### src/rtl/multicycle_control_unit.sv
// Moore control FSM for a multicycle RV32 datapath (load/store, ALU, branch, JAL/JALR, LUI).
// Define BRANCH_EXT_EN to add the blt/bge/bltu/bgeu branch conditions.
module multicycle_control_unit #(
  parameter int unsigned ALUCTRL_W = 4
) (
  input  logic                 clk,
  input  logic                 rst_n,
  input  logic [6:0]           op,
  input  logic [2:0]           funct3,
  input  logic                 funct7_5,
  input  logic                 zero,
  input  logic                 lt,
  input  logic                 ltu,
  input  logic                 mem_ready,
  output logic                 pc_wr,
  output logic                 ir_wr,
  output logic                 reg_wr,
  output logic                 mem_wr,
  output logic                 mem_rd,
  output logic                 adr_src,
  output logic [1:0]           alu_src_a,
  output logic [1:0]           alu_src_b,
  output logic [1:0]           result_src,
  output logic [2:0]           imm_src,
  output logic [ALUCTRL_W-1:0] alu_ctrl,
  output logic                 illegal,
  output logic [3:0]           state
);

  typedef enum logic [3:0] {
    StFetch    = 4'd0,
    StDecode   = 4'd1,
    StMemAdr   = 4'd2,
    StMemRead  = 4'd3,
    StMemWb    = 4'd4,
    StMemWrite = 4'd5,
    StExecR    = 4'd6,
    StExecI    = 4'd7,
    StAluWb    = 4'd8,
    StBranch   = 4'd9,
    StJal      = 4'd10,
    StJalr     = 4'd11,
    StJalrPc   = 4'd12,
    StLui      = 4'd13,
    StTrap     = 4'd14
  } state_e;

  typedef enum logic [3:0] {
    AluAdd, AluSub, AluAnd, AluOr, AluXor, AluSlt, AluSltu, AluSll, AluSrl, AluSra, AluPassB
  } alu_op_e;

  localparam logic [6:0] OpLoad   = 7'b0000011;
  localparam logic [6:0] OpStore  = 7'b0100011;
  localparam logic [6:0] OpReg    = 7'b0110011;
  localparam logic [6:0] OpImm    = 7'b0010011;
  localparam logic [6:0] OpBranch = 7'b1100011;
  localparam logic [6:0] OpJal    = 7'b1101111;
  localparam logic [6:0] OpJalr   = 7'b1100111;
  localparam logic [6:0] OpLui    = 7'b0110111;

  state_e  state_q, state_d;
  logic    illegal_q;
  logic    branch_ok, branch_taken;
  alu_op_e alu_op;

  // funct7_5 selects sub only for register ops; it always selects sra for shifts.
  function automatic alu_op_e arith_op(input logic [2:0] f3, input logic alt, input logic is_reg);
    case (f3)
      3'b000:  return (is_reg && alt) ? AluSub : AluAdd;
      3'b001:  return AluSll;
      3'b010:  return AluSlt;
      3'b011:  return AluSltu;
      3'b100:  return AluXor;
      3'b101:  return alt ? AluSra : AluSrl;
      3'b110:  return AluOr;
      default: return AluAnd;
    endcase
  endfunction

`ifdef BRANCH_EXT_EN
  always_comb begin
    branch_ok    = (funct3[2:1] != 2'b01);
    branch_taken = 1'b0;
    case (funct3)
      3'b000:  branch_taken = zero;
      3'b001:  branch_taken = !zero;
      3'b100:  branch_taken = lt;
      3'b101:  branch_taken = !lt;
      3'b110:  branch_taken = ltu;
      3'b111:  branch_taken = !ltu;
      default: branch_taken = 1'b0;
    endcase
  end
`else
  logic unused_flags;
  assign unused_flags = lt ^ ltu;

  always_comb begin
    branch_ok    = (funct3[2:1] == 2'b00);
    branch_taken = funct3[0] ? !zero : zero;
  end
`endif

  always_ff @(posedge clk or negedge rst_n) begin
    if (!rst_n) begin
      state_q   <= StFetch;
      illegal_q <= 1'b0;
    end else begin
      state_q <= state_d;
      if (state_d == StTrap) illegal_q <= 1'b1;
    end
  end

  always_comb begin
    state_d = state_q;
    case (state_q)
      StFetch:    if (mem_ready) state_d = StDecode;
      StDecode: begin
        case (op)
          OpLoad, OpStore: state_d = StMemAdr;
          OpReg:           state_d = StExecR;
          OpImm:           state_d = StExecI;
          OpBranch:        state_d = branch_ok ? StBranch : StTrap;
          OpJal:           state_d = StJal;
          OpJalr:          state_d = StJalr;
          OpLui:           state_d = StLui;
          default:         state_d = StTrap;
        endcase
      end
      StMemAdr:   state_d = (op == OpStore) ? StMemWrite : StMemRead;
      StMemRead:  if (mem_ready) state_d = StMemWb;
      StMemWrite: if (mem_ready) state_d = StFetch;
      StMemWb, StAluWb, StBranch: state_d = StFetch;
      StExecR, StExecI, StJal, StLui, StJalrPc: state_d = StAluWb;
      StJalr:     state_d = StJalrPc;
      StTrap:     state_d = StTrap;
      default:    state_d = StFetch;
    endcase
  end

  always_comb begin
    pc_wr      = 1'b0;
    ir_wr      = 1'b0;
    reg_wr     = 1'b0;
    mem_wr     = 1'b0;
    mem_rd     = 1'b0;
    adr_src    = 1'b0;
    alu_src_a  = 2'b00;
    alu_src_b  = 2'b00;
    result_src = 2'b00;
    imm_src    = 3'b000;
    alu_op     = AluAdd;
    case (state_q)
      StFetch: begin
        mem_rd     = 1'b1;
        alu_src_b  = 2'b10;
        result_src = 2'b10;
        ir_wr      = mem_ready;
        pc_wr      = mem_ready;
      end
      StDecode: begin
        alu_src_a = 2'b01;
        alu_src_b = 2'b01;
        case (op)
          OpStore:  imm_src = 3'b001;
          OpBranch: imm_src = 3'b010;
          OpJal:    imm_src = 3'b011;
          OpLui:    imm_src = 3'b100;
          default:  imm_src = 3'b000;
        endcase
      end
      StMemAdr: begin
        alu_src_a = 2'b10;
        alu_src_b = 2'b01;
        imm_src   = (op == OpStore) ? 3'b001 : 3'b000;
      end
      StMemRead: begin
        mem_rd  = 1'b1;
        adr_src = 1'b1;
      end
      StMemWb: begin
        reg_wr     = 1'b1;
        result_src = 2'b01;
      end
      StMemWrite: begin
        mem_wr  = 1'b1;
        adr_src = 1'b1;
      end
      StExecR: begin
        alu_src_a = 2'b10;
        alu_op    = arith_op(funct3, funct7_5, 1'b1);
      end
      StExecI: begin
        alu_src_a = 2'b10;
        alu_src_b = 2'b01;
        alu_op    = arith_op(funct3, funct7_5, 1'b0);
      end
      StAluWb:  reg_wr = 1'b1;
      StBranch: begin
        alu_src_a = 2'b10;
        alu_op    = AluSub;
        pc_wr     = branch_taken;
      end
      StJal, StJalrPc: begin
        pc_wr     = 1'b1;
        alu_src_a = 2'b01;
        alu_src_b = 2'b10;
      end
      StJalr: begin
        alu_src_a = 2'b10;
        alu_src_b = 2'b01;
      end
      StLui: begin
        alu_src_b = 2'b01;
        imm_src   = 3'b100;
        alu_op    = AluPassB;
      end
      default: ;
    endcase
    // FETCH strobes follow mem_ready, so reset must mask them directly.
    if (!rst_n) begin
      pc_wr  = 1'b0;
      ir_wr  = 1'b0;
      reg_wr = 1'b0;
      mem_wr = 1'b0;
      mem_rd = 1'b0;
    end
  end

  assign alu_ctrl = ALUCTRL_W'(alu_op);
  assign illegal  = illegal_q;
  assign state    = state_q;

endmodule

### config.mk
export PLATFORM = ihp-sg13g2
export DESIGN_NAME = multicycle_control_unit
export DESIGN_NICKNAME = d
export VERILOG_FILES = /design/src/rtl/multicycle_control_unit.sv
export SDC_FILE = /design/constraint.sdc
export NUM_CORES = 1
export LEC_CHECK = 0
export ABC_AREA = 1
export BUFFER_PORTS_ARGS = -buffer_cell sg13g2_buf_1
export CAP_MARGIN = 20
export CELL_PAD_IN_SITES_DETAIL_PLACEMENT = 0
export CELL_PAD_IN_SITES_GLOBAL_PLACEMENT = 1
export CORE_UTILIZATION = 29
export DETAILED_ROUTE_END_ITERATION = 16
export GPL_ROUTABILITY_DRIVEN = 0
export PLACE_DENSITY_LB_ADDON = 0.1
export SYNTH_ARGS = -nofsm -noshare
export SYNTH_HDL_FRONTEND = slang
export SYNTH_SLANG_ARGS = --single-unit
### constraint.sdc
create_clock -name clk -period 1.2 [get_ports clk]
set_clock_uncertainty 0.2 [all_clocks]
set_input_delay 0.12 -clock clk [delete_from_list [all_inputs] [get_ports clk]]
set_output_delay 0.12 -clock clk [all_outputs]
set_load 0.005 [all_outputs]
-- Word level (Yosys, flattened, before mapping)
Index checks and enable logic that the tools add are counted.
W data, S select, Z words.
- output and inout bits: 24
- input bits: 17
- register bits after elaboration: 5
- word-level logic and storage cells: 75
- muxes and demuxes: 30
- reductions and logical operators: 14
- equality and inequality tests: 29
- operators with widths (operator ; number):
    $pmux W4 S7 ; 3
    $eq A4 B4 Y1 const B ; 8
    $pmux W4 S8 ; 1
    $eq A7 B6 Y1 const B ; 3
    $eq A7 B7 Y1 const B ; 3
    $eq A4 B3 Y1 const B ; 4
    $pmux W4 S4 ; 1
    $reduce_or A5 Y1 ; 3
    $mux W1 ; 14
    $mux W4 ; 3
    $pmux W2 S2 ; 3
    $pmux W3 S4 ; 1
    $reduce_or A2 Y1 ; 5
    $eq A3 B3 Y1 const B ; 3
    $pmux W3 S3 ; 1
    $eq A4 B2 Y1 const B ; 2
    $eq A7 B2 Y1 const B ; 1
    $eq A7 B5 Y1 const B ; 1
    $eq A3 B2 Y1 const B ; 2
    $mux W3 ; 2
    $reduce_or A3 Y1 ; 2
    $eq A4 B1 Y1 const B ; 1
    $logic_not A4 Y1 ; 1
    $eq A3 B1 Y1 const B ; 1
    4 further kinds ; 4

-- Depth between registers and ports, before layout
Gate-level depths: netlist (run 1).
- depth after elaboration: 5
- gate-level depth with buffers: 12
- mapped depth without buffers: 12

-- Worst setup path after synthesis (run 1)
No wires, ideal clock.
- kind: register to register
- start: reg state_q[1] (netlist: state[1])
- end: reg illegal_q (netlist: illegal)
- setup time: 0.117 ns
- clock period less this slack: 1.172 ns
- data required time: 0.883 ns
- buffers on the path: 0
- data arrival time: 0.855 ns
- cell stages (with the launch flop): 9
- setup slack: 0.028 ns
- cell sequence: dfrbpq_1 -> nor2_1 -> nand2_1 -> nor2_1 -> nor4_1 -> nand2_1 -> nor2b_1 -> nand3_1 -> nand2_1
- longest elaborated chain between the ends: 4
- elaborated cells between the ends (all ways): 18
- classes of those cells: eq/ne (12); mux (4); reduce/logical (2)
- ends and longest elaborated chain (element ; line ; text):
    start, declared ; 61 ; state_e state_q, state_d;
    start signal, assigned ; 106 ; state_q <= StFetch;
    start signal, assigned ; 109 ; state_q <= state_d;
    $eq A4 B3 Y1 or $eq A4 B4 Y1 (tied branches) ; 116 ; case (state_q)
    $reduce_or A5 Y1 ; 116 ;
    $pmux W4 S8 * ; 116 ;
    named net state_d[0] ; 61 ;
    $eq A4 B4 Y1 * ; 110 ; if (state_d == StTrap) illegal_q <= 1'b1;
    end signal, assigned ; 107 ; illegal_q <= 1'b0;
    end signal, assigned ; 110 ;
    end, declared ; 62 ; logic illegal_q;
Mark *: on every way through the listed nets, which the timed path passes. The rest lies on a longest branch.
A chain may end at the register's enable or synchronous reset.

-- Worst setup path after layout (run 1)
- start: reg state_q[1] (netlist: state[1])
- end: out pc_wr
- longest elaborated chain between the ends: 4
- elaborated cells between the ends (all ways): 7
- classes of those cells: eq/ne (3); mux (2); reduce/logical (2)
- ends and longest elaborated chain (element ; line ; text):
    $eq A4 B4 Y1 ; 153 ; case (state_q)
    $reduce_or A2 Y1 ; - ;
    $pmux W1 S3 * ; 153 ;
    $mux W1 * ; 221 ; if (!rst_n) begin
    end, declared ; 15 ; output logic pc_wr,
Mark *: on every way between the ends. The rest lies on a longest branch, timed or not.

==> flow_summary.yaml, run 1 <==
floorplanning:
  core_area_um2: 4260
  initial_core_util_pct: 30.4
  n_tap_cell: 0
  row_count: 17
  dieArea_um2: 10400
  io_pins: 41
  die_h_um: 102
  die_w_um: 102
sta:
  setup_viol: 7
  hold_viol: 0
  clock.fmax_mhz: 776
  fin_hold_ws_ps: 50.4
  grt_setup_unrepaired: "yes"
  period_share_pct: 107
  worstMarginPinSlew_ps: 172
  slew_headroom_pct: 93.1
  fanout_violations: 0
  fin_crit_ps: 1290
  setup_slack_ps: -89.1
  finalMaxSlewViolations: 0
detailed_routing:
  drc_errors: 0
  dr.max_layer_used: "Metal4"
  ant_nets: 0
  wl_per_cell_um: 17.2
  avgViaCountPerCell: 4.71
  drtPass1Iterations: 4
  drt-total-wl_um: 3950
  dr_wl_metal3_um: 1550
  wl_metal2_um: 2350
  drtIter0Drc: 51
  vias: 1079
  wl_metal4_um: 46
place:
  dp_hpwl_um: 3240
  port_buffers: 38
  placedCellCount: 213
critical_path:
  arrival_ps: 970
  critPathLaunchType: "flip-flop"
  required_ps: 880
  cp-end-kind: "output pin"
  worst_r2r_path_depth: 10
  path_class: "reg2out"
  cp_max_fo: 5
cells_and_area:
  final_cell_mix: "buf_1 (77), nand2_1 (20), inv_1 (17)"
  area_growth_pct: 68.9
  fin_cells: 229
  diodes: 0
  layout_commonest_cell: "buf_1"
  nets: 247
  final_layout_size_suffix_gt1_share_pct: 28.4
  fill_cells: 299
global_routing:
  grt_max_degree: 7
  grt_overflow: 0
  antenna_found_initial: 0
  grt_pass1_wl_um: 6170
  grt_pass1_vias: 1086
  grt_use_total_pct: 4.99
logic_synthesis:
  synthDistinctLibCells: 20
  syn_nets: 151
  ys_warn_count: 1
  netlist_instances: 134
  yosysSeqAreaShare_pct: 18.9
  syn_avg_cell_area_um2: 9.65
  ys_seq_elements: 5
  syn_area_um2: 1290
clocking:
  cts_tree: "built"
  numCtsBuffers: 3
  path_clk_slew_ps: 40
  clockBufferDepth: 2
  clock_latency_ps: 140
  htreeDepth: 1
  clock-sinks: 5
  cts-root-buf: "buf_2"
  cts_hold_buf: 0
run:
  drv_cap: 0
power:
  ir_worst_vdd_v: 0.00754
  p_leak_uw: 0.134
  p_per_area_nw_per_um2: 618
status:
  violations: "setup timing"
  status: "finished, violations left"
hold_path:
  holdCritPathClass: "in2async"
cells in the mapped netlist:
cell,count,area (um2)
nor2_2,5,54.4
xor2_1,1,14.5
nor2_1,24,174
inv_2,3,21.8
nor3_1,6,54.4
nand3b_1,4,50.8
a22oi_1,1,10.8
nand2_1,22,160
o21ai_1,5,45.4
inv_4,2,21.8
inv_1,24,131
a221oi_1,1,14.5
dfrbpq_1,5,245
nand3_1,12,109
nand2_2,4,43.5
nand2b_1,2,18.1
nand4_1,2,21.8
nor2b_1,1,9.07
nor4_1,2,21.8
a21oi_1,8,72.6
per-stage QoR:
step	util [%]	cell area [um2]	total power, uW	TNS, ps	setup slack [ps]
final	51.3	2180	1350	-407	-89.1
after floorplan	-	1290	684	0	28.5
after global routing	51.3	2180	1480	-1420	-162
after CTS	47.5	2020	1220	-283	-60.8
after global placement	43.9	1870	1040	-132	-49.1
after detailed placement	43.9	1870	1040	-238	-78.5
flip-flops by register name, summed over array words and instances (netlist names):
signal and flops:
state 4, illegal 1
routing by layer:
metal / up-vias / track usage [%]
Metal5: - / 0
Metal4: 0 / 0
Metal3: 12 / 7.23
Metal2: 447 / 13.6
Metal1: 620 / -
final cells by class:
class / count / area [um2] / share of cell area [%]
clock buffers: 3 / 27.2 / 1.25
clock inverters: 1 / 5.44 / 0.249
inverters: 29 / 196 / 8.97
multi-input cells: 100 / 989 / 45.3
flip-flops and latches: 5 / 252 / 11.5
repair buffers: 91 / 715 / 32.7
where the power goes:
group          switching (uW)  internal (uW)  total (uW)
clock                    44.4           51.6        96.0
sequential               54.5            307         362
combinational             459            433         892
total                     558            792        1350
cell families after synthesis:
family / after synthesis / synth area share, %
simple gates: 84 / 55.4
xor+xnor: 1 / 1.12
flops: 5 / 18.9
buf+inv: 29 / 13.5
compound gates: 15 / 11.1
critical path, cell delays in order (launching register included):
cell	delay, ps
dfrbpq_2	230
nor2_2	80
nand2_1	70
nor2_1	140
buf_1	110
nor2_1	40
a21oi_1	60
buf_1	90
final timing paths:
check | startpoint | endpoint | slack, ps
min reg2reg | illegal | illegal | 90
max reg2reg | state[0] | illegal | -50
max in group asynchronous | rst_n | state[3] | 720
max | state[1] | pc_wr | -90
min | rst_n | state[2] | 50
min in group clk | illegal | illegal | 90
timing repair:
item,CTS,global route
resized for setup,28,23
endpoints found under the setup margin,16,19
setup buffers,6,6
endpoints found under the hold margin,0,0
cloned,0,0
pin swaps,6,10
Note: power is estimated with default switching activity, not from simulation.
==> run 2: changes to the inputs <==
--- a/config.mk
+++ b/config.mk
@@ -14,6 +14,7 @@
 export DETAILED_ROUTE_END_ITERATION = 16
 export GPL_ROUTABILITY_DRIVEN = 0
 export PLACE_DENSITY_LB_ADDON = 0.1
+export SKIP_CTS_REPAIR_TIMING = 1
 export SYNTH_ARGS = -nofsm -noshare
 export SYNTH_HDL_FRONTEND = slang
 export SYNTH_SLANG_ARGS = --single-unit
==> run 2 against run 1 <==
Effect of this change: the run still ends with setup timing unresolved; cell count decreased by 1.3%; global-route usage fell by 0.17 points; wire length shrank 0.94%; flip-flop and latch count stayed put; sequential share of layout area rose by 0.53 points; worst hold slack improved by 1.7 ps; sequential power down 1%; utilization is 2.3 points lower; fmax is 1.2% higher; worst setup slack improved by 16 ps; via count decreased by 1.7%; combinational power shrank 8.6%; critical endpoint unchanged; largest power group unchanged.
==> flow_summary.yaml, run 2 (synthesis results as in run 1) <==
status:
  status: "finished, violations left"
  violations: "setup timing"
sta:
  slew_headroom_pct: 93.4
  worstMarginPinSlew_ps: 165
  grt_setup_unrepaired: "yes"
  clock.fmax_mhz: 785
  finalMaxSlewViolations: 0
  fanout_violations: 0
  tns_ps: -376
  setup_viol: 9
  fin_crit_ps: 1270
  setup_slack_ps: -73.5
  period_share_pct: 106
  hold_viol: 0
global_routing:
  grt_use_total_pct: 4.82
  grt_max_degree: 7
  antenna_found_initial: 0
  grt_pass1_wl_um: 5930
  grt_pass1_vias: 1062
  grt_overflow: 0
place:
  port_buffers: 38
  detailedPlace.worstSlack_ps: -78.5
  dp_hpwl_um: 3240
  placedCellCount: 213
cells_and_area:
  final_layout_size_suffix_gt1_share_pct: 23.9
  nets: 244
  final_cell_mix: "buf_1 (80), nand2_1 (21), inv_1 (16), nor2_1 (16), nor2_2 (13)"
  layout_commonest_cell: "buf_1"
  fin_util_pct: 49.1
  area_growth_pct: 61.4
  fin_cells: 226
  largest_reg_flops: 4
  diodes: 0
floorplanning:
  initial_core_util_pct: 30.4
  io_pins: 41
  core_area_um2: 4260
  die_h_um: 102
  n_tap_cell: 0
  die_w_um: 102
  row_count: 17
  dieArea_um2: 10400
detailed_routing:
  dr_wl_metal3_um: 1550
  drt-total-wl_um: 3910
  drtPass1Iterations: 4
  drtIter0Drc: 57
  wl_per_cell_um: 17.3
  wl_metal2_um: 2320
  ant_nets: 0
  vias: 1061
  drc_errors: 0
  wl_metal4_um: 39
  avgViaCountPerCell: 4.69
critical_path:
  r2r_slack_ps: -30
  rr_endpoint: "illegal"
  cp_max_fo: 5
  startpoint: "state[1]"
  arrival_ps: 950
  required_ps: 880
  critPathLaunchType: "flip-flop"
  path_class: "reg2out"
  worstSetupEndpoint: "pc_wr"
  cp-end-kind: "output pin"
  worst_r2r_path_depth: 10
  rr_startpoint: "state[0]"
power:
  p_leak_uw: 0.138
  p_per_area_nw_per_um2: 607
  ir_worst_vdd_v: 0.00753
hold_path:
  holdCritPathClass: "in2async"
clocking:
  clock-sinks: 5
  clock_latency_ps: 140
  numCtsBuffers: 3
  cts_tree: "built"
  cts-root-buf: "buf_2"
  clockBufferDepth: 2
  path_clk_slew_ps: 40
  htreeDepth: 1
run:
  drv_cap: 0
-- run 2: changes by cell type in the layout (fill, tap and decap cells not counted), sizes merged --
cell / before / now
buf: 94 / 91
-- run 2: final cells by class --
| class | count | area, um2 |
|---|---|---|
| repair buffers | 88 | 653 |
| multi-input cells | 100 | 956 |
| flip-flops and latches | 5 | 252 |
| inverters | 29 | 194 |
| fillers | 302 | 2170 |
| clock buffers | 3 | 27.2 |
| clock inverters | 1 | 5.44 |
-- run 2: per-layer routing --
metal	track usage (%)	part of all wire (%)	vias up
Metal1	-	-	611
Metal2	12.8	59	440
Metal3	7.26	40	10
Metal4	0	1.0	0
Metal5	0	0	-
-- run 2: power breakdown --
group	internal (uW)	switching [uW]	total [uW]
Clock	51.5	43.3	94.9
Sequential	307	51.0	358
Combinational	380	435	815
Total	739	529	1270
-- run 2: worst max-delay path: stages (launching register included) --
cell and delay (ps):
dfrbpq_2 220, nor2_1 120, nand2_1 90, nor2_1 90
buf_1 90, nor2_1 40, a21oi_1 70, buf_1 90
-- run 2: stage by stage --
| stage | power, uW | instance area, um2 | hold slack, ps |
|---|---|---|---|
| 6_report | 1270 | 2090 | 52.1 |
| 5_1_grt | 1390 | 2090 | 59.2 |
| 4_1_cts | 1140 | 1900 | 51.6 |
| 3_5_place_dp | 1040 | 1870 | 89.6 |
| 3_3_place_gp | 1040 | 1870 | 73.2 |
| 2_1_floorplan | 684 | 1290 | 17.0 |
-- run 2: worst min-delay path by stage --
stage	end	slack (ps)	cells past startpoint	startpoint
final	state[2]	50	1	rst_n
after floorplan	illegal	20	0	rst_n
after detailed placement	illegal	90	2	illegal
after global routing	state[2]	60	1	rst_n
after global placement	illegal	70	2	illegal
after CTS	state[2]	50	1	rst_n
==> run 3: changes to the inputs <==
--- a/config.mk
+++ b/config.mk
@@ -5,12 +5,11 @@
 export SDC_FILE = /design/constraint.sdc
 export NUM_CORES = 1
 export LEC_CHECK = 0
-export ABC_AREA = 1
 export BUFFER_PORTS_ARGS = -buffer_cell sg13g2_buf_1
 export CAP_MARGIN = 20
 export CELL_PAD_IN_SITES_DETAIL_PLACEMENT = 0
 export CELL_PAD_IN_SITES_GLOBAL_PLACEMENT = 1
-export CORE_UTILIZATION = 29
+export CORE_UTILIZATION = 33
 export DETAILED_ROUTE_END_ITERATION = 16
 export GPL_ROUTABILITY_DRIVEN = 0
 export PLACE_DENSITY_LB_ADDON = 0.1
==> run 3 against run 2 <==
Effect of this change: the flow still finishes with violations (setup timing); sequential power increased by 8.1%; worst hold slack improved by 33 ps; synthesized area increased by 22%; combinational power increased by 71%; wire length increased by 13%; die area increased by 4.9%; sequential share of layout area decreased by 1.9 points; clock power decreased by 3.7%; register-to-register slack got worse by 80 ps; critical path depth unchanged.
==> flow_summary.yaml, run 3 <==
sta:
  setup_slack_ps: -141
  fin_crit_ps: 1340
  tns_ps: -1790
  slew_headroom_pct: 92.0
  setup_viol: 21
  finalMaxSlewViolations: 0
  period_share_pct: 112
  fanout_violations: 0
  worstMarginPinSlew_ps: 200
  clock.fmax_mhz: 746
  grt_setup_unrepaired: "yes"
  fin_hold_ws_ps: 85.6
  hold_viol: 0
logic_synthesis:
  synthDistinctLibCells: 31
  synth_comb_area_leader: "simple AND/OR/NAND/NOR gates"
  yosys.area_share.xor_xnor_pct: 5.51
  muxShareOfSynthArea_pct: 2.29
  syn_nets: 153
  syn_avg_cell_area_um2: 11.6
  synth_top_area_share_pct: 15.5
  ys.flop_type: "dfrbpq_1"
  synth_area_leader_cell: "dfrbpq_1"
  synth-simple-area-share_pct: 40.6
  ys_seq_elements: 5
  syn_area_um2: 1580
  synth_area_leaders: "dfrbpq_1 (15%), a21oi_1 (8.6%), o21ai_1 (8.6%), nor2_1 (6.0%), nand2_1 (5.5%)"
  synthTopCellsByCount: "a21oi_1 (15), o21ai_1 (15), nor2_1 (13), nand2_1 (12)"
  ys_warn_count: 1
  netlist_instances: 136
  synth-compound-area-share_pct: 24.9
  yosysSeqAreaShare_pct: 15.5
detailed_routing:
  avgViaCountPerCell: 5.18
  drtPass1Iterations: 4
  wl_per_cell_um: 18.9
  drt-total-wl_um: 4430
  drtIter0Drc: 49
  ant_nets: 0
  vias: 1211
  drc_errors: 0
power:
  power_switching_uw: 744
  seqPwrFrac_pct: 20.7
  pwr-share-comb_pct: 74.4
  clkPwrFrac_pct: 4.9
  p_per_area_nw_per_um2: 762
  ir_worst_vdd_v: 0.00433
  intPower_uw: 1120
  p_leak_uw: 0.134
  p_sw_share_pct: 39.8
clocking:
  cts-root-buf: "buf_2"
  cts_tree: "built"
  path_clk_slew_ps: 40
  clock-sinks: 5
  htreeDepth: 1
  clock_latency_ps: 140
  clockBufferDepth: 2
  numCtsBuffers: 3
hold_path:
  min_from: "illegal"
  holdPathStages: 1
  holdCritPathClass: "reg2reg"
  hold_end: "illegal"
floorplanning:
  die_h_um: 104
  row_count: 17
  core_area_um2: 4410
  dieArea_um2: 10900
  io_pins: 41
  initial_core_util_pct: 35.9
  n_tap_cell: 0
  die_w_um: 104
critical_path:
  required_ps: 880
  arrival_ps: 1020
  critPathLaunchType: "flip-flop"
  cp-end-kind: "output pin"
  path_class: "reg2out"
  worst_r2r_path_depth: 8
  cp_max_fo: 6
  rr_startpoint: "state[2]"
  r2r_slack_ps: -110
  rr_endpoint: "illegal"
cells_and_area:
  fill_cells: 281
  layout_commonest_cell: "buf_1"
  area_growth_pct: 55.0
  largest_reg_flops: 4
  nets: 252
  fin_cells: 234
  fin_util_pct: 55.6
  final_layout_size_suffix_gt1_share_pct: 21.4
  final_cell_mix: "buf_1 (78), o21ai_1 (15), buf_2 (15)"
  diodes: 0
status:
  violations: "setup timing"
  status: "finished, violations left"
global_routing:
  antenna_found_initial: 0
  grt_pass1_wl_um: 7010
  grt_max_degree: 9
  grt_use_total_pct: 5.52
  grt_overflow: 0
  grt_pass1_vias: 1230
place:
  placedCellCount: 220
  port_buffers: 38
  dp_hpwl_um: 3640
run:
  drv_cap: 0
-- run 3: changes by cell type after synthesis, sizes merged, moves of 3 or more --
cell   delta
nand2    -13
and2      +9
a21oi     +7
nor2b     +8
xnor2     +3
o21ai    +10
inv      -19
buf       +6
a21o      +3
nor2     -15
nand3     -7
a22oi     +4
-- run 3: final cells by class --
| cell class | instances | area (um2) | area share [%] |
|---|---|---|---|
| Sequential cell | 5 | 250 | 10.2 |
| Inverter | 10 | 68.9 | 2.81 |
| Timing Repair Buffer | 100 | 905 | 36.9 |
| Clock buffer | 3 | 27.2 | 1.11 |
| Clock inverter | 1 | 5.44 | 0.222 |
| Multi-Input combinational cell | 115 | 1200 | 48.7 |
-- run 3: logic make-up (layout without fill, tap and decap cells) --
logic type             Yosys count  in the layout
flip-flops                       5              5
XOR/XNOR                         6              6
buffers and inverters           16            114
multiplexers                     2              2
AND/OR/NAND/NOR                 67             67
AO/OA/AOI/OAI                   40             40
-- run 3: stage by stage --
step	total power [uW]	worst slack (ps)	area, um2
after floorplan	1080	4.96	1590
after detailed placement	1460	-51.4	2140
after CTS	1560	-216	2170
after global routing	2050	-248	2450
after global placement	1450	-39.5	2140
final	1870	-141	2450
-- run 3: worst max-delay path: stages (launching register included) --
cell	delay, ps
dfrbpq_2	200
nor2b_2	160
buf_4	140
a21oi_1	70
a21oi_1	90
a22oi_1	80
nor2_1	60
buf_1	80
-- run 3: worst max path at each step --
stage,from,to,slack [ps]
after floorplan,state[2],illegal,5
after global placement,state[1],pc_wr,-40
after detailed placement,state[0],pc_wr,-50
after CTS,state[0],pc_wr,-220
after global routing,state[3],alu_src_b[0],-250
final,state[0],pc_wr,-140
-- run 3: power groups by stage --
| stage | registers, uW | logic [uW] | clock network (uW) |
|---|---|---|---|
| finish | 387 | 1390 | 91.4 |
| global route | 399 | 1550 | 104 |
| CTS | 380 | 1090 | 92.0 |
| detailed placement | 382 | 1080 | 0 |
| global placement | 379 | 1070 | 0 |
| floorplan | 371 | 708 | 0 |
-- run 3: routing by layer --
layer	vias to the layer above	track usage [%]	wire length (um)
Metal1	671	-	-
Metal2	528	14.0	2560
Metal3	12	8.75	1820
Metal4	0	0	46
Metal5	-	0	0
